$ cat src/rtl/imu_serial_scheduler_pkg.sv
// Shared FSM encoding and default geometry for the IMU serial scheduler.
package imu_serial_scheduler_pkg;

    typedef enum logic [1:0] {
        ST_IDLE  = 2'd0,
        ST_SHIFT = 2'd1,
        ST_GAP   = 2'd2
    } state_t;

    localparam int DEF_NUM_CH     = 6;
    localparam int DEF_DATA_W     = 16;
    localparam int DEF_GAP_CYCLES = 2;
    localparam int DEF_CH_W       = 3;

endpackage

$ cat src/rtl/imu_serial_scheduler_if.sv
// Sample-source request bus and serial output bundle of the IMU scheduler.
interface imu_serial_scheduler_if
    import imu_serial_scheduler_pkg::*;
#(
    parameter int NUM_CH = DEF_NUM_CH,
    parameter int DATA_W = DEF_DATA_W,
    parameter int CH_W   = DEF_CH_W
);
    logic [NUM_CH-1:0]        req;
    logic [NUM_CH*DATA_W-1:0] data_in;
    logic [NUM_CH-1:0]        ack;
    logic                     so;
    logic                     so_valid;
    logic                     frame_start;
    logic [CH_W-1:0]          ch_id;
    logic                     busy;

    modport master (
        output req, data_in,
        input  ack, so, so_valid, frame_start, ch_id, busy
    );

    modport slave (
        input  req, data_in,
        output ack, so, so_valid, frame_start, ch_id, busy
    );
endinterface

$ cat src/rtl/imu_serial_scheduler_piso_shift_core.sv
// Purpose: parallel-in/serial-out shifter, MSB first, zero fill.
// Latency: loaded word's MSB appears the cycle after load.
// Backpressure: none; shifts whenever shift_en is high.
module piso_shift_core
    import imu_serial_scheduler_pkg::*;
#(
    parameter int DATA_W = DEF_DATA_W
) (
    input  logic              clk,
    input  logic              rst_n,
    input  logic              load,
    input  logic              shift_en,
    input  logic [DATA_W-1:0] din,
    output logic              sout
);
    logic [DATA_W-1:0] shift_reg;

    always_ff @(posedge clk or negedge rst_n) begin
        if (!rst_n) begin
            shift_reg <= '0;
        end else if (load) begin
            shift_reg <= din;
        end else if (shift_en) begin
            shift_reg <= {shift_reg[DATA_W-2:0], 1'b0};
        end
    end

    // Zero fill leaves the register empty after a word, so sout idles low.
    assign sout = shift_reg[DATA_W-1];

endmodule

$ cat src/rtl/imu_serial_scheduler.sv
// Purpose: round-robin share of one serial shifter among NUM_CH sample sources.
// Latency: grant edge -> ack + MSB next cycle; word period 1+DATA_W+GAP_CYCLES.
// Backpressure: req is level, sampled only in IDLE; requester drops it after ack.
module imu_serial_scheduler
    import imu_serial_scheduler_pkg::*;
#(
    parameter int NUM_CH     = DEF_NUM_CH,
    parameter int DATA_W     = DEF_DATA_W,
    parameter int GAP_CYCLES = DEF_GAP_CYCLES,
    parameter int CH_W       = DEF_CH_W
) (
    input  logic clk,
    input  logic rst_n,
    imu_serial_scheduler_if.slave bus
);
    localparam int CNT_W = (DATA_W > 1) ? $clog2(DATA_W) : 1;
    localparam int GAP_W = 4;

    state_t            state;
    state_t            state_n;
    logic [CNT_W-1:0]  bit_cnt;
    logic [GAP_W-1:0]  gap_cnt;
    logic [CH_W-1:0]   rr_ptr;
    logic [CH_W-1:0]   grant;
    logic [DATA_W-1:0] grant_dat;
    logic              load;
    logic              shift_en;
    logic              bit_last;
    logic              gap_last;

    // First set request at or above the pointer, wrapping modulo NUM_CH.
    function automatic logic [CH_W-1:0] rr_pick(input logic [NUM_CH-1:0] r,
                                                input logic [CH_W-1:0]   p);
        logic [CH_W-1:0] g;
        int              idx;
        g = p;
        for (int i = NUM_CH - 1; i >= 0; i--) begin
            idx = (int'(p) + i) % NUM_CH;
            if (r[idx]) g = idx[CH_W-1:0];
        end
        return g;
    endfunction

    assign grant     = rr_pick(bus.req, rr_ptr);
    assign grant_dat = bus.data_in[int'(grant)*DATA_W +: DATA_W];
    assign bit_last  = (int'(bit_cnt) == DATA_W - 1);
    assign gap_last  = (int'(gap_cnt) == GAP_CYCLES - 1);

    always_comb begin
        state_n  = state;
        load     = 1'b0;
        shift_en = 1'b0;
        unique case (state)
            ST_IDLE: begin
                if (|bus.req) begin
                    load    = 1'b1;
                    state_n = ST_SHIFT;
                end
            end
            ST_SHIFT: begin
                shift_en = 1'b1;
                if (bit_last) state_n = (GAP_CYCLES > 0) ? ST_GAP : ST_IDLE;
            end
            ST_GAP: begin
                if (gap_last) state_n = ST_IDLE;
            end
            default: state_n = ST_IDLE;
        endcase
    end

    always_ff @(posedge clk or negedge rst_n) begin
        if (!rst_n) begin
            state           <= ST_IDLE;
            bit_cnt         <= '0;
            gap_cnt         <= '0;
            rr_ptr          <= '0;
            bus.ack         <= '0;
            bus.ch_id       <= '0;
            bus.so_valid    <= 1'b0;
            bus.frame_start <= 1'b0;
            bus.busy        <= 1'b0;
        end else begin
            state   <= state_n;
            bit_cnt <= (shift_en && !bit_last) ? bit_cnt + CNT_W'(1) : '0;
            gap_cnt <= (state == ST_GAP && !gap_last) ? gap_cnt + GAP_W'(1) : '0;
            bus.ack <= load ? (NUM_CH'(1) << grant) : '0;
            if (load) begin
                bus.ch_id <= grant;
                rr_ptr    <= (int'(grant) == NUM_CH - 1) ? '0 : grant + CH_W'(1);
            end
            // Flag outputs follow the next state so they line up with the shifter.
            bus.so_valid    <= (state_n == ST_SHIFT);
            bus.frame_start <= load;
            bus.busy        <= (state_n != ST_IDLE);
        end
    end

    piso_shift_core #(
        .DATA_W (DATA_W)
    ) u_piso (
        .clk      (clk),
        .rst_n    (rst_n),
        .load     (load),
        .shift_en (shift_en),
        .din      (grant_dat),
        .sout     (bus.so)
    );

endmodule

$ cat src/flat_wrapper.sv
// flat-port wrapper written by rule: the top's interface ports become plain ports
module imu_serial_scheduler_flat import imu_serial_scheduler_pkg::*;
#(
    parameter int NUM_CH     = DEF_NUM_CH,
    parameter int DATA_W     = DEF_DATA_W,
    parameter int GAP_CYCLES = DEF_GAP_CYCLES,
    parameter int CH_W       = DEF_CH_W
)
  (clk, rst_n, bus_req, bus_data_in, bus_ack, bus_so, bus_so_valid, bus_frame_start, bus_ch_id, bus_busy);
  imu_serial_scheduler_if #(.NUM_CH(NUM_CH), .DATA_W(DATA_W), .CH_W(CH_W)) bus_i ();
  input  logic clk;
  input  logic rst_n;
  input wire logic [$bits(bus_i.req)-1:0] bus_req;
  input wire logic [$bits(bus_i.data_in)-1:0] bus_data_in;
  output wire logic [$bits(bus_i.ack)-1:0] bus_ack;
  output wire logic [$bits(bus_i.so)-1:0] bus_so;
  output wire logic [$bits(bus_i.so_valid)-1:0] bus_so_valid;
  output wire logic [$bits(bus_i.frame_start)-1:0] bus_frame_start;
  output wire logic [$bits(bus_i.ch_id)-1:0] bus_ch_id;
  output wire logic [$bits(bus_i.busy)-1:0] bus_busy;
  assign bus_i.req = bus_req;
  assign bus_i.data_in = bus_data_in;
  assign bus_ack = bus_i.ack;
  assign bus_so = bus_i.so;
  assign bus_so_valid = bus_i.so_valid;
  assign bus_frame_start = bus_i.frame_start;
  assign bus_ch_id = bus_i.ch_id;
  assign bus_busy = bus_i.busy;
  imu_serial_scheduler #(.NUM_CH(NUM_CH), .DATA_W(DATA_W), .GAP_CYCLES(GAP_CYCLES), .CH_W(CH_W)) u_core (.clk(clk), .rst_n(rst_n), .bus(bus_i));
endmodule
$ cat config.mk
export PLATFORM = ihp-sg13g2
export DESIGN_NAME = imu_serial_scheduler_flat
export DESIGN_NICKNAME = d
export VERILOG_FILES = /design/src/rtl/imu_serial_scheduler_pkg.sv /design/src/rtl/imu_serial_scheduler_if.sv /design/src/rtl/imu_serial_scheduler_piso_shift_core.sv /design/src/rtl/imu_serial_scheduler.sv /design/src/flat_wrapper.sv
export SDC_FILE = /design/constraint.sdc
export NUM_CORES = 1
export LEC_CHECK = 0
export BUFFER_PORTS_ARGS = -buffer_cell sg13g2_buf_2
export CAP_MARGIN = 20
export CORE_UTILIZATION = 58
export DETAILED_ROUTE_END_ITERATION = 6
export PLACE_DENSITY = 0.94
export SLEW_MARGIN = 20
export SYNTH_ARGS = -nofsm -noshare
export SYNTH_HDL_FRONTEND = slang
export SYNTH_SLANG_ARGS = --single-unit
export TNS_END_PERCENT = 5
$ cat constraint.sdc
create_clock -name clk -period 3.99 [get_ports clk]
set_input_delay 0.1995 -clock clk [delete_from_list [all_inputs] [get_ports clk]]
set_output_delay 0.1995 -clock clk [all_outputs]
set_load 0.05 [all_outputs]
==> impl_summary.txt, run 1 <==
----------------------------------------------------
[Logic synthesis]
  Synth Cell Area ... 6210 sq um
  Part of the Yosys area used for sequential elements ... 31.5%
  Leading register cell type out of synthesis ... sg13g2_dfrbpq_1
  Count of warnings emitted by yosys ... 1
  Fraction of synthesized area in multiplexers ... 13.9%
  Synth cell count leaders ... sg13g2_dfrbpq_1, sg13g2_a21oi_1, sg13g2_o21ai_1
  Fraction of synthesized cell area in xor and xnor cells ... 1.87%
  Mean instance size in the synthesized netlist ... ~15 sq um
  Simple-gate portion of the synthesized area ... between 20% and 30%
  Number of distinct library cells after synthesis ... 36
  Number of cells produced by synthesis ... 416
  Most area-consuming cells after synthesis ... sg13g2_dfrbpq_1, sg13g2_mux4_1, sg13g2_a21oi_1
  Net Count, Synth ... 520
  Post-synth top area cell ... sg13g2_dfrbpq_1
  Most instantiated library cell after synthesis ... sg13g2_dfrbpq_1
  Compound-cell area share of the yosys netlist ... 18.1%
  Number of storage elements in the synthesis netlist ... 40
  Area fraction of the dominant cell type after synthesis ... a little under a third
  Main combinational cell family by area after synthesis ... simple AND/OR/NAND/NOR gates

[Placement]
  Post-DP HPWL ... 12,600 um
  Final RePlAce weighted congestion ... 0.616
  Port Buffer Count ... 116

[Global routing]
  Wire length of the first global-routing pass ... about 23,000 um
  GRT Overall Usage ... 10.6%
  GRT Residual Overflow ... 0
  Vias in the first global route ... 3,526
  Antenna violations before repair ... 0
  Pin count of the biggest net entering global routing ... 9

[Cells and area]
  Ratio of cells with drive above 1 in the final layout ... 23.8%
  Area added between synthesis and finish ... 16.9%
  Fill cell count ... 500
  Area of all sequential standard cells ... 1960 sq um
  Final core occ ... just under 70%
  Ant diodes ... 0
  Flip-flop count of the largest register, all copies and words added ... 16
  Area occupied by multi-input gates ... 3670 sq um
  Total Nets Final ... 657

[Power]
  Largest vdd supply drop ... ~6000 uV
  Leak ... 251 nW
  Power per Cell Area ... 388 nW/um^2

[STA]
  Max Freq ... 339 MHz
  Max-fanout violation count ... 0
  Post-route clock period utilization ... 74.0%
  Worst Max-Slew Pin Slew ... 0.389 ns
  Final Hold Vio Count ... 0
  Setup TNS ... 0 ns
  Total count of max-transition violations in the final report ... 0
  Worst clock skew ... 0.00524 ns
  RSZ-0062 raised after global routing ... false
  Setup Viol. Count Final ... 0
  Minimum clock period ... 2.95 ns
  Tightest slew margin relative to the limit ... 84.5%

[Clocking]
  TritonCTS clock tree ... done
  Clock Latency Late Sink ... 0.22 ns
  Number of H-tree levels ... 3
  Maximum clock path buffer count ... 2
  Number of hold-repair buffers added at the cts stage ... 0
  Clock tree sinks ... 40
  Clk pin slew, worst setup/hold paths ... 0.04 ns
  Postcts setup bufs ... 0
  Number of buffers inserted during clock tree synthesis ... 9
  Count of instances resized after the clock tree is built ... 0
  Cell at the root of the clock tree ... sg13g2_buf_4

[Worst setup path]
  Worst-path cell with the longest stage delay ... sg13g2_buf_1
  Critical path arrival ... 3.06 ns
  Top Family by Delay on Critical Path ... buffers and inverters
  Required arrival time at the worst endpoint ... about 4.1 ns
  Number of buffer and inverter instances along the worst setup path ... 5
  Cell repeated most along the worst path ... sg13g2_buf_1
  Biggest fanout along the worst timing path ... 8
  Crit start category ... register
  Slowest cell delay on critical path ... 0.31 ns
  Setup crit end kind ... register
  Critical path class ... reg2reg
  Critical path, cell by cell ... buf_1 -> buf_1 -> buf_1 -> nand2b_1 -> o21ai_1 -> o21ai_1 -> a221oi_1 -> or3_1 -> nand3_1 -> nand2_2 -> buf_1 -> buf_1 -> mux4_1 -> a21o_1

[Drt]
  Total length of routed Metal3 wires ... 6000 um
  Post-route DRC ... 0
  First drt pass iteration count ... 4
  Length of routed wiring on Metal2 ... ~8000 um
  Antenna violation net count after detailed routing ... 0
  Ratio of routed vias to standard cells ... 6.81
  Total via count after detailed routing ... 3,750
  DRC marker count from the first detailed-route iteration ... 403
  Metal4 wire len ... approximately 1300 um
  Routed len/inst ... 27.7 um
  Total wire length ... 15,200 um

[Floorplanning]
  Top Ports ... 117
  Overall die width ... 138 um
  Row count ... 27
  Effective utilization at floorplan ... 59.0%
  Tapcell Cnt ... 0
  Y dimension of the die ... 138 um
  Core area ... 10,500 sq um
  Total Die Area ... 19,200 sq um

[Flow run]
  Number of maximum-capacitance constraint violations ... 0

[Worst hold path]
  Worst min-delay path class ... in2async

[Outcome]
  Result of the run ... completed

----------------------------------------------------
## routing by layer
layer,part of all wire (%),up-vias,global-route usage [%]
Metal1,-,1810,-
Metal2,52,1656,29.2
Metal3,39,278,14.5
Metal4,8.7,6,0.802
Metal5,0.085,-,0
## area by class of cell
cell class	count	share of cell area [%]
multi-input cells	318	50.5
flip-flops and latches	40	27.0
repair buffers	162	19.1
clock buffers	9	1.80
inverters	22	1.65
## where the power goes
group          internal, mW  switching [mW]
logic                 0.870           0.990
clock network        0.0826          0.0844
registers             0.752          0.0408
## cells by family (layout without fill, tap and decap cells)
| kind of cell | count (synthesis) | count (layout) |
|---|---|---|
| muxes | 30 | 30 |
| buffers and inverters | 58 | 193 |
| xor gates and xnor gates | 8 | 8 |
| AOI/OAI and AO/OA | 109 | 109 |
| and+or+nand+nor | 171 | 171 |
| DFF | 40 | 40 |
## final timing paths
path                                                 start                                      end  slack [ns]  cells past startpoint
max                           u_core.rr_ptr[1]$_DFFE_PN0P_  u_core.u_piso.shift_reg[10]$_DFFE_PN0P_        1.04                     14
min                                                  rst_n              u_core.bus.ack[4]$_DFF_PN0_        0.21                      1
max reg2reg                   u_core.rr_ptr[1]$_DFFE_PN0P_  u_core.u_piso.shift_reg[10]$_DFFE_PN0P_        1.04                     14
min reg2reg                u_core.bus.ch_id[2]$_DFFE_PN0P_          u_core.bus.ch_id[2]$_DFFE_PN0P_        0.31                      2
max in group asynchronous                            rst_n              u_core.gap_cnt[0]$_DFF_PN0_        3.27                      3
min in group clk                           bus_data_in[66]   u_core.u_piso.shift_reg[2]$_DFFE_PN0P_        0.31                      4
## stage by stage
stage / power, mW / std cells / hold slack [ns] / instance area [sq um] / setup WS, ns
5_1_grt: 2.98 / 551 / 0.194 / 7260 / 0.911
3_3_place_gp: 2.54 / 542 / 0.287 / 7130 / 1.29
4_1_cts: 2.79 / 551 / 0.204 / 7260 / 1.14
3_5_place_dp: 2.62 / 542 / 0.292 / 7130 / 1.16
2_1_floorplan: 2.37 / 416 / 0.281 / 6210 / 2.08
6_report: 2.82 / 551 / 0.206 / 7260 / 1.04
## layout by cell type, fill, tap and decap left out
master,netlist,layout
sg13g2_o21ai_1,34,34
sg13g2_nand2_1,30,30
sg13g2_and4_1,2,2
sg13g2_mux4_1,16,16
sg13g2_nor4_1,18,18
sg13g2_nand2b_1,16,16
sg13g2_nand4_1,4,4
sg13g2_xnor2_1,4,4
sg13g2_nor2b_2,1,1
sg13g2_a221oi_1,6,6
sg13g2_nand2b_2,1,1
sg13g2_a21oi_1,37,37
sg13g2_a22oi_1,9,9
sg13g2_or2_1,20,20
sg13g2_nor3_2,2,2
sg13g2_nand3b_1,3,3
sg13g2_and2_1,7,7
sg13g2_xor2_1,4,4
sg13g2_nor2b_1,12,12
sg13g2_a21oi_2,1,1
sg13g2_nand2_2,1,1
sg13g2_nor2_1,22,22
sg13g2_dfrbpq_1,40,40
sg13g2_or4_1,2,2
sg13g2_nor3_1,20,20
sg13g2_and3_1,2,2
sg13g2_nand3_1,7,7
sg13g2_buf_4,9,9
sg13g2_a21o_1,22,22
sg13g2_inv_1,22,22
sg13g2_or3_1,1,1
sg13g2_buf_1,11,46
sg13g2_mux2_1,14,14
sg13g2_buf_2,10,116
(Power assumes the default switching activity.)
==> inputs of run 2 (changes only) <==
Settings changed: CORE_UTILIZATION 58 to 54, PLACE_DENSITY 0.94 to 0.89.
Clock period 3.99 ns to 2.9 ns, I/O delays scaled along.
==> run 2 against run 1 <==
  * Sequential cell count stayed put
  * Largest cell class unchanged
  * Power rose by 37%
  * Register-to-register slack got worse by 0.65 ns
  * Sequential power increased by 39%
  * Non-clock buffer count rose by 1
  * Core utilization is 4.4 points lower
  * Highest routed layer is now Metal4
  * Via count down 2.2%
  * Fmax is 18% higher
  * Critical path type unchanged
  * Combinational power up 35%
  * Die area increased by 5.5%
==> impl_summary.txt, run 2 (synthesis results as in run 1) <==
----------------------------------------------------
[Clocking]
  Maximum clock path buffer count ... 2
  Cell at the root of the clock tree ... sg13g2_buf_4
  Clock tree sinks ... 40
  Clock Latency Late Sink ... 0.23 ns
  TritonCTS clock tree ... done
  Number of H-tree levels ... 3
  Number of buffers inserted during clock tree synthesis ... 9
  Number of hold-repair buffers added at the cts stage ... 0
  Postcts setup bufs ... 0
  Count of instances resized after the clock tree is built ... 0
  Clk pin slew, worst setup/hold paths ... around 0.040 ns

[Global routing]
  Antenna violations before repair ... 0
  Pin count of the biggest net entering global routing ... 9
  Vias in the first global route ... between 3,000 and 4,000
  GRT Residual Overflow ... 0
  GRT Overall Usage ... 9.85%
  Wire length of the first global-routing pass ... 22,700 um

[STA]
  Worst Max-Slew Pin Slew ... 0.364 ns
  Worst path setup slack after routing ... 0.390 ns
  Max Freq ... 398 MHz
  Min Hold Slack ... 0.140 ns
  Setup TNS ... 0 ns
  RSZ-0062 raised after global routing ... false
  Total count of max-transition violations in the final report ... 0
  Max-fanout violation count ... 0
  Post-route clock period utilization ... between 80% and 90%
  Tightest slew margin relative to the limit ... 85.5%
  Final Hold Vio Count ... 0
  Worst clock skew ... 0.00751 ns
  Setup Viol. Count Final ... 0
  Minimum clock period ... 2.51 ns

[Cells and area]
  Ant diodes ... 0
  Most used cells in the layout excluding fill and tap cells ... sg13g2_buf_2, sg13g2_buf_1, sg13g2_dfrbpq_1, sg13g2_a21oi_1, sg13g2_o21ai_1
  Flip-flop count of the largest register, all copies and words added ... 16
  Area added between synthesis and finish ... 17.1%
  Most common cell after layout, fill and taps aside ... sg13g2_buf_2
  Total Nets Final ... approximately 660
  Ratio of cells with drive above 1 in the final layout ... 24.3%

[Worst setup path]
  Biggest fanout along the worst timing path ... 8
  Critical path arrival ... about 2.6 ns
  Crit start category ... register
  Capturing point of the worst reg2reg path ... u_core.u_piso.shift_reg[3]$_DFFE_PN0P_
  Critical path class ... reg2reg
  Setup crit end kind ... register
  FF-to-FF path depth ... 11
  Critical R2R Launch ... u_core.rr_ptr[0]$_DFFE_PN0P_
  Required arrival time at the worst endpoint ... 3.01 ns
  Internal reg-to-reg setup slack ... 0.39 ns

[Floorplanning]
  Row count ... 28
  Top Ports ... 117
  Core area ... 11,300 sq um
  Tapcell Cnt ... 0
  Total Die Area ... roughly 20,000 sq um
  Y dimension of the die ... 142 um
  Overall die width ... 142 um
  Effective utilization at floorplan ... between 50% and 60%

[Flow run]
  Number of maximum-capacitance constraint violations ... 0

[Outcome]
  Result of the run ... completed

[Drt]
  Antenna violation net count after detailed routing ... 0
  DRC marker count from the first detailed-route iteration ... 322
  First drt pass iteration count ... 5
  Post-route DRC ... 0
  Total via count after detailed routing ... 3,668
  Ratio of routed vias to standard cells ... 6.64
  Total wire length ... 14,700 um
  Routed len/inst ... approximately 27 um

[Placement]
  Post-DP HPWL ... 12,200 um
  DP Worst Slack ... 0.444 ns
  Port Buffer Count ... 116
  Final RePlAce weighted congestion ... 0.628

[Power]
  Largest vdd supply drop ... approximately 7600 uV
  Power per Cell Area ... 530 nW/um^2
  Leak ... around 300 nW

[Worst hold path]
  Worst min-delay path class ... in2async

----------------------------------------------------
run 2: cell count changes in the layout (fill, tap and decap cells not counted), sizes merged:
cell / previous run / this run
buf: 171 / 172
run 2: report_power, final:
part | internal (mW) | switching [mW]
clock | 0.114 | 0.121
sequential | 1.03 | 0.0651
combinational | 1.20 | 1.32
run 2: cell type report:
| class | instances | area [sq um] |
|---|---|---|
| inverter | 22 | 120 |
| fill | 551 | 4000 |
| timing repair buffer | 163 | 1400 |
| sequential | 40 | 1960 |
| clock buffer | 9 | 131 |
| multi-input combinational | 318 | 3670 |
run 2: how the worst max path moves through the flow:
stage                                 startpoint                                       to  cells past startpoint
finish              u_core.rr_ptr[0]$_DFFE_PN0P_   u_core.u_piso.shift_reg[3]$_DFFE_PN0P_                     11
global route        u_core.rr_ptr[0]$_DFFE_PN0P_   u_core.u_piso.shift_reg[3]$_DFFE_PN0P_                     11
CTS                 u_core.rr_ptr[0]$_DFFE_PN0P_   u_core.u_piso.shift_reg[3]$_DFFE_PN0P_                     11
detailed placement  u_core.rr_ptr[0]$_DFFE_PN0P_   u_core.u_piso.shift_reg[3]$_DFFE_PN0P_                     11
global placement    u_core.rr_ptr[0]$_DFFE_PN0P_   u_core.u_piso.shift_reg[3]$_DFFE_PN0P_                     11
floorplan           u_core.rr_ptr[0]$_DFFE_PN0P_  u_core.u_piso.shift_reg[14]$_DFFE_PN0P_                     14
run 2: layer usage:
| layer | GRT usage (%) | routed length, um | vias to the layer above |
|---|---|---|---|
| Metal5 | 0 | 0 | - |
| Metal4 | 0.301 | 1180 | 0 |
| Metal3 | 15.0 | 6160 | 205 |
| Metal2 | 25.3 | 7340 | 1656 |
| Metal1 | - | - | 1807 |
run 2: through the flow:
step / total power [mW] / instances / utilization (%) / cell area, sq um
6_report: 3.85 / 552 / 64.5 / 7280
4_1_cts: 3.82 / 552 / 64.5 / 7280
3_3_place_gp: 3.51 / 543 / 63.4 / 7150
3_5_place_dp: 3.58 / 543 / 63.4 / 7150
5_1_grt: 4.11 / 552 / 64.5 / 7280
2_1_floorplan: 3.26 / 416 / - / 6210
run 2: critical path, cell delays in order (launching register included):
cell	delay, ns
sg13g2_dfrbpq_1	0.28
sg13g2_buf_1	0.20
sg13g2_mux2_1	0.22
sg13g2_mux2_1	0.14
sg13g2_nand2b_1	0.09
sg13g2_a221oi_1	0.21
sg13g2_or3_1	0.20
sg13g2_nand3_1	0.22
sg13g2_nand2_2	0.19
sg13g2_buf_2	0.24
sg13g2_mux4_1	0.29
sg13g2_a21o_1	0.13
==> inputs of run 3 (changes only) <==
Settings changed: CORE_MARGIN set to 20, PLACE_DENSITY 0.89 to 0.92.
==> run 3 against run 2 <==
  * Cell count stayed put
  * Clock skew hardly changed
  * Hold slack worse by 0.033 ns
  * Global-route usage is 0.15 points higher
  * Via count is 1.2% higher
  * Critical path depth is 1 higher
  * Power is 1.6% higher
  * Sequential share of layout area hardly changed
  * Sequential cell count stayed put
  * Clock power is 2% higher
  * First-iteration DRC count is 5.9% higher
  * Fmax is 3.8% lower
==> impl_summary.txt, run 3 (synthesis results as in run 1) <==
----------------------------------------------------
[Clocking]
  TritonCTS clock tree ... done
  Postcts setup bufs ... 0
  Maximum clock path buffer count ... 2
  Number of H-tree levels ... 3
  Number of hold-repair buffers added at the cts stage ... 0
  Clock tree sinks ... 40
  Cell at the root of the clock tree ... sg13g2_buf_4
  Count of instances resized after the clock tree is built ... 0
  Number of buffers inserted during clock tree synthesis ... 9
  Clk pin slew, worst setup/hold paths ... 0.04 ns
  Clock Latency Late Sink ... 0.23 ns

[Worst setup path]
  Crit start category ... register
  Biggest fanout along the worst timing path ... 8
  Setup crit end kind ... register
  FF-to-FF path depth ... 12
  Critical path arrival ... 2.73 ns
  Critical path class ... reg2reg
  Required arrival time at the worst endpoint ... ~3 ns

[Global routing]
  Global Route Metal2 Usage ... 27.7%
  Metal4 capacity usage during global routing ... 0.428%
  Vias in the first global route ... 3,597
  GRT Overall Usage ... 10.0%
  GRT Residual Overflow ... 0
  Wire length of the first global-routing pass ... between 20,000 and 25,000 um
  Pin count of the biggest net entering global routing ... 9
  Antenna violations before repair ... 0
  GRT busiest layer ... Metal2
  GRT Metal3 Usage ... 13.7%

[Drt]
  Total via count after detailed routing ... about 3,700
  DRC marker count from the first detailed-route iteration ... 341
  First drt pass iteration count ... 4
  Routed len/inst ... 29.0 um
  Post-route DRC ... 0
  Total wire length ... 16,000 um
  Ratio of routed vias to standard cells ... 6.73
  Antenna violation net count after detailed routing ... 0

[STA]
  Min Hold Slack ... 0.106 ns
  Worst Max-Slew Pin Slew ... 0.504 ns
  Worst clock skew ... 0.00785 ns
  Max Freq ... 383 MHz
  Max-fanout violation count ... 0
  Minimum clock period ... 2.61 ns
  RSZ-0062 raised after global routing ... false
  Final Hold Vio Count ... 0
  Post-route clock period utilization ... between 90% and 100%
  Setup Viol. Count Final ... 0
  Total count of max-transition violations in the final report ... 0
  Tightest slew margin relative to the limit ... between 70% and 80%
  Setup TNS ... 0 ns
  Worst path setup slack after routing ... 0.290 ns

[Cells and area]
  Most used cells in the layout excluding fill and tap cells ... sg13g2_buf_2, sg13g2_buf_1, sg13g2_dfrbpq_1, sg13g2_a21oi_1, sg13g2_o21ai_1
  Flip-flop count of the largest register, all copies and words added ... 16
  Most common cell after layout, fill and taps aside ... sg13g2_buf_2
  Ratio of cells with drive above 1 in the final layout ... 24.1%
  Area added between synthesis and finish ... 17.2%
  Total Nets Final ... 658
  Final core occ ... 66.7%
  Ant diodes ... 0

[Floorplanning]
  Tapcell Cnt ... 0
  Row count ... 27
  Core area ... 10,900 sq um
  Overall die width ... 147 um
  Effective utilization at floorplan ... 56.9%
  Y dimension of the die ... between 100 and 150 um
  Top Ports ... 117
  Total Die Area ... 21,700 sq um

[Outcome]
  Result of the run ... completed

[Worst hold path]
  Worst min-delay path class ... in2async

[Flow run]
  Number of maximum-capacitance constraint violations ... 0

[Placement]
  DP Worst Slack ... 0.381 ns
  Post-DP HPWL ... 13,400 um
  Final RePlAce weighted congestion ... 0.648
  Port Buffer Count ... 116

[Power]
  Largest vdd supply drop ... ~5500 uV
  Leak ... 273 nW
  Power per Cell Area ... 538 nW/um^2

----------------------------------------------------
## run 3: worst max-delay path, stage by stage, from the launching register on
cell and delay (ns):
sg13g2_dfrbpq_1 0.28, sg13g2_buf_1 0.22, sg13g2_buf_1 0.20, sg13g2_nand3_1 0.11
sg13g2_nand3_1 0.06, sg13g2_o21ai_1 0.07, sg13g2_a221oi_1 0.26, sg13g2_or3_1 0.22
sg13g2_nand3_1 0.21, sg13g2_nand2_2 0.24, sg13g2_buf_1 0.23, sg13g2_mux4_1 0.28
sg13g2_a21o_1 0.12
## run 3: through the flow
step | instance area [sq um] | instances | power, mW
after floorplan | 6210 | 416 | 3.26
after global placement | 7150 | 543 | 3.51
after detailed placement | 7150 | 543 | 3.63
after CTS | 7280 | 552 | 3.87
after global routing | 7280 | 552 | 4.13
final | 7280 | 552 | 3.92
## run 3: worst paths after layout
path | to | slack, ns | from
max reg2reg | u_core.u_piso.shift_reg[11]$_DFFE_PN0P_ | 0.29 | u_core.rr_ptr[0]$_DFFE_PN0P_
max | u_core.u_piso.shift_reg[11]$_DFFE_PN0P_ | 0.29 | u_core.rr_ptr[0]$_DFFE_PN0P_
min in group clk | u_core.u_piso.shift_reg[4]$_DFFE_PN0P_ | 0.24 | bus_data_in[68]
max in group asynchronous | u_core.u_piso.shift_reg[0]$_DFFE_PN0P_ | 2.06 | rst_n
min | u_core.bus.ack[3]$_DFF_PN0_ | 0.11 | rst_n
min reg2reg | u_core.bus.ch_id[0]$_DFFE_PN0P_ | 0.32 | u_core.bus.ch_id[0]$_DFFE_PN0P_
## run 3: layout make-up
| cell class | instances | area (sq um) |
|---|---|---|
| inverter | 22 | 120 |
| fill | 540 | 3640 |
| timing repair buffer | 163 | 1400 |
| sequential | 40 | 1960 |
| clock buffer | 9 | 131 |
| multi-input combinational | 318 | 3670 |
## run 3: layer usage
| metal | share of wire (%) | wire length, um | up-vias |
|---|---|---|---|
| Metal5 | 0 | 0 | - |
| Metal4 | 7.2 | 1150 | 0 |
| Metal3 | 40 | 6480 | 210 |
| Metal2 | 52 | 8390 | 1691 |
| Metal1 | - | - | 1812 |
## run 3: power breakdown
part	internal, mW	switching (mW)	total (mW)
Sequential	1.03	0.0659	1.10
Combinational	1.21	1.37	2.58
Clock	0.114	0.125	0.239
Total	2.36	1.56	3.92
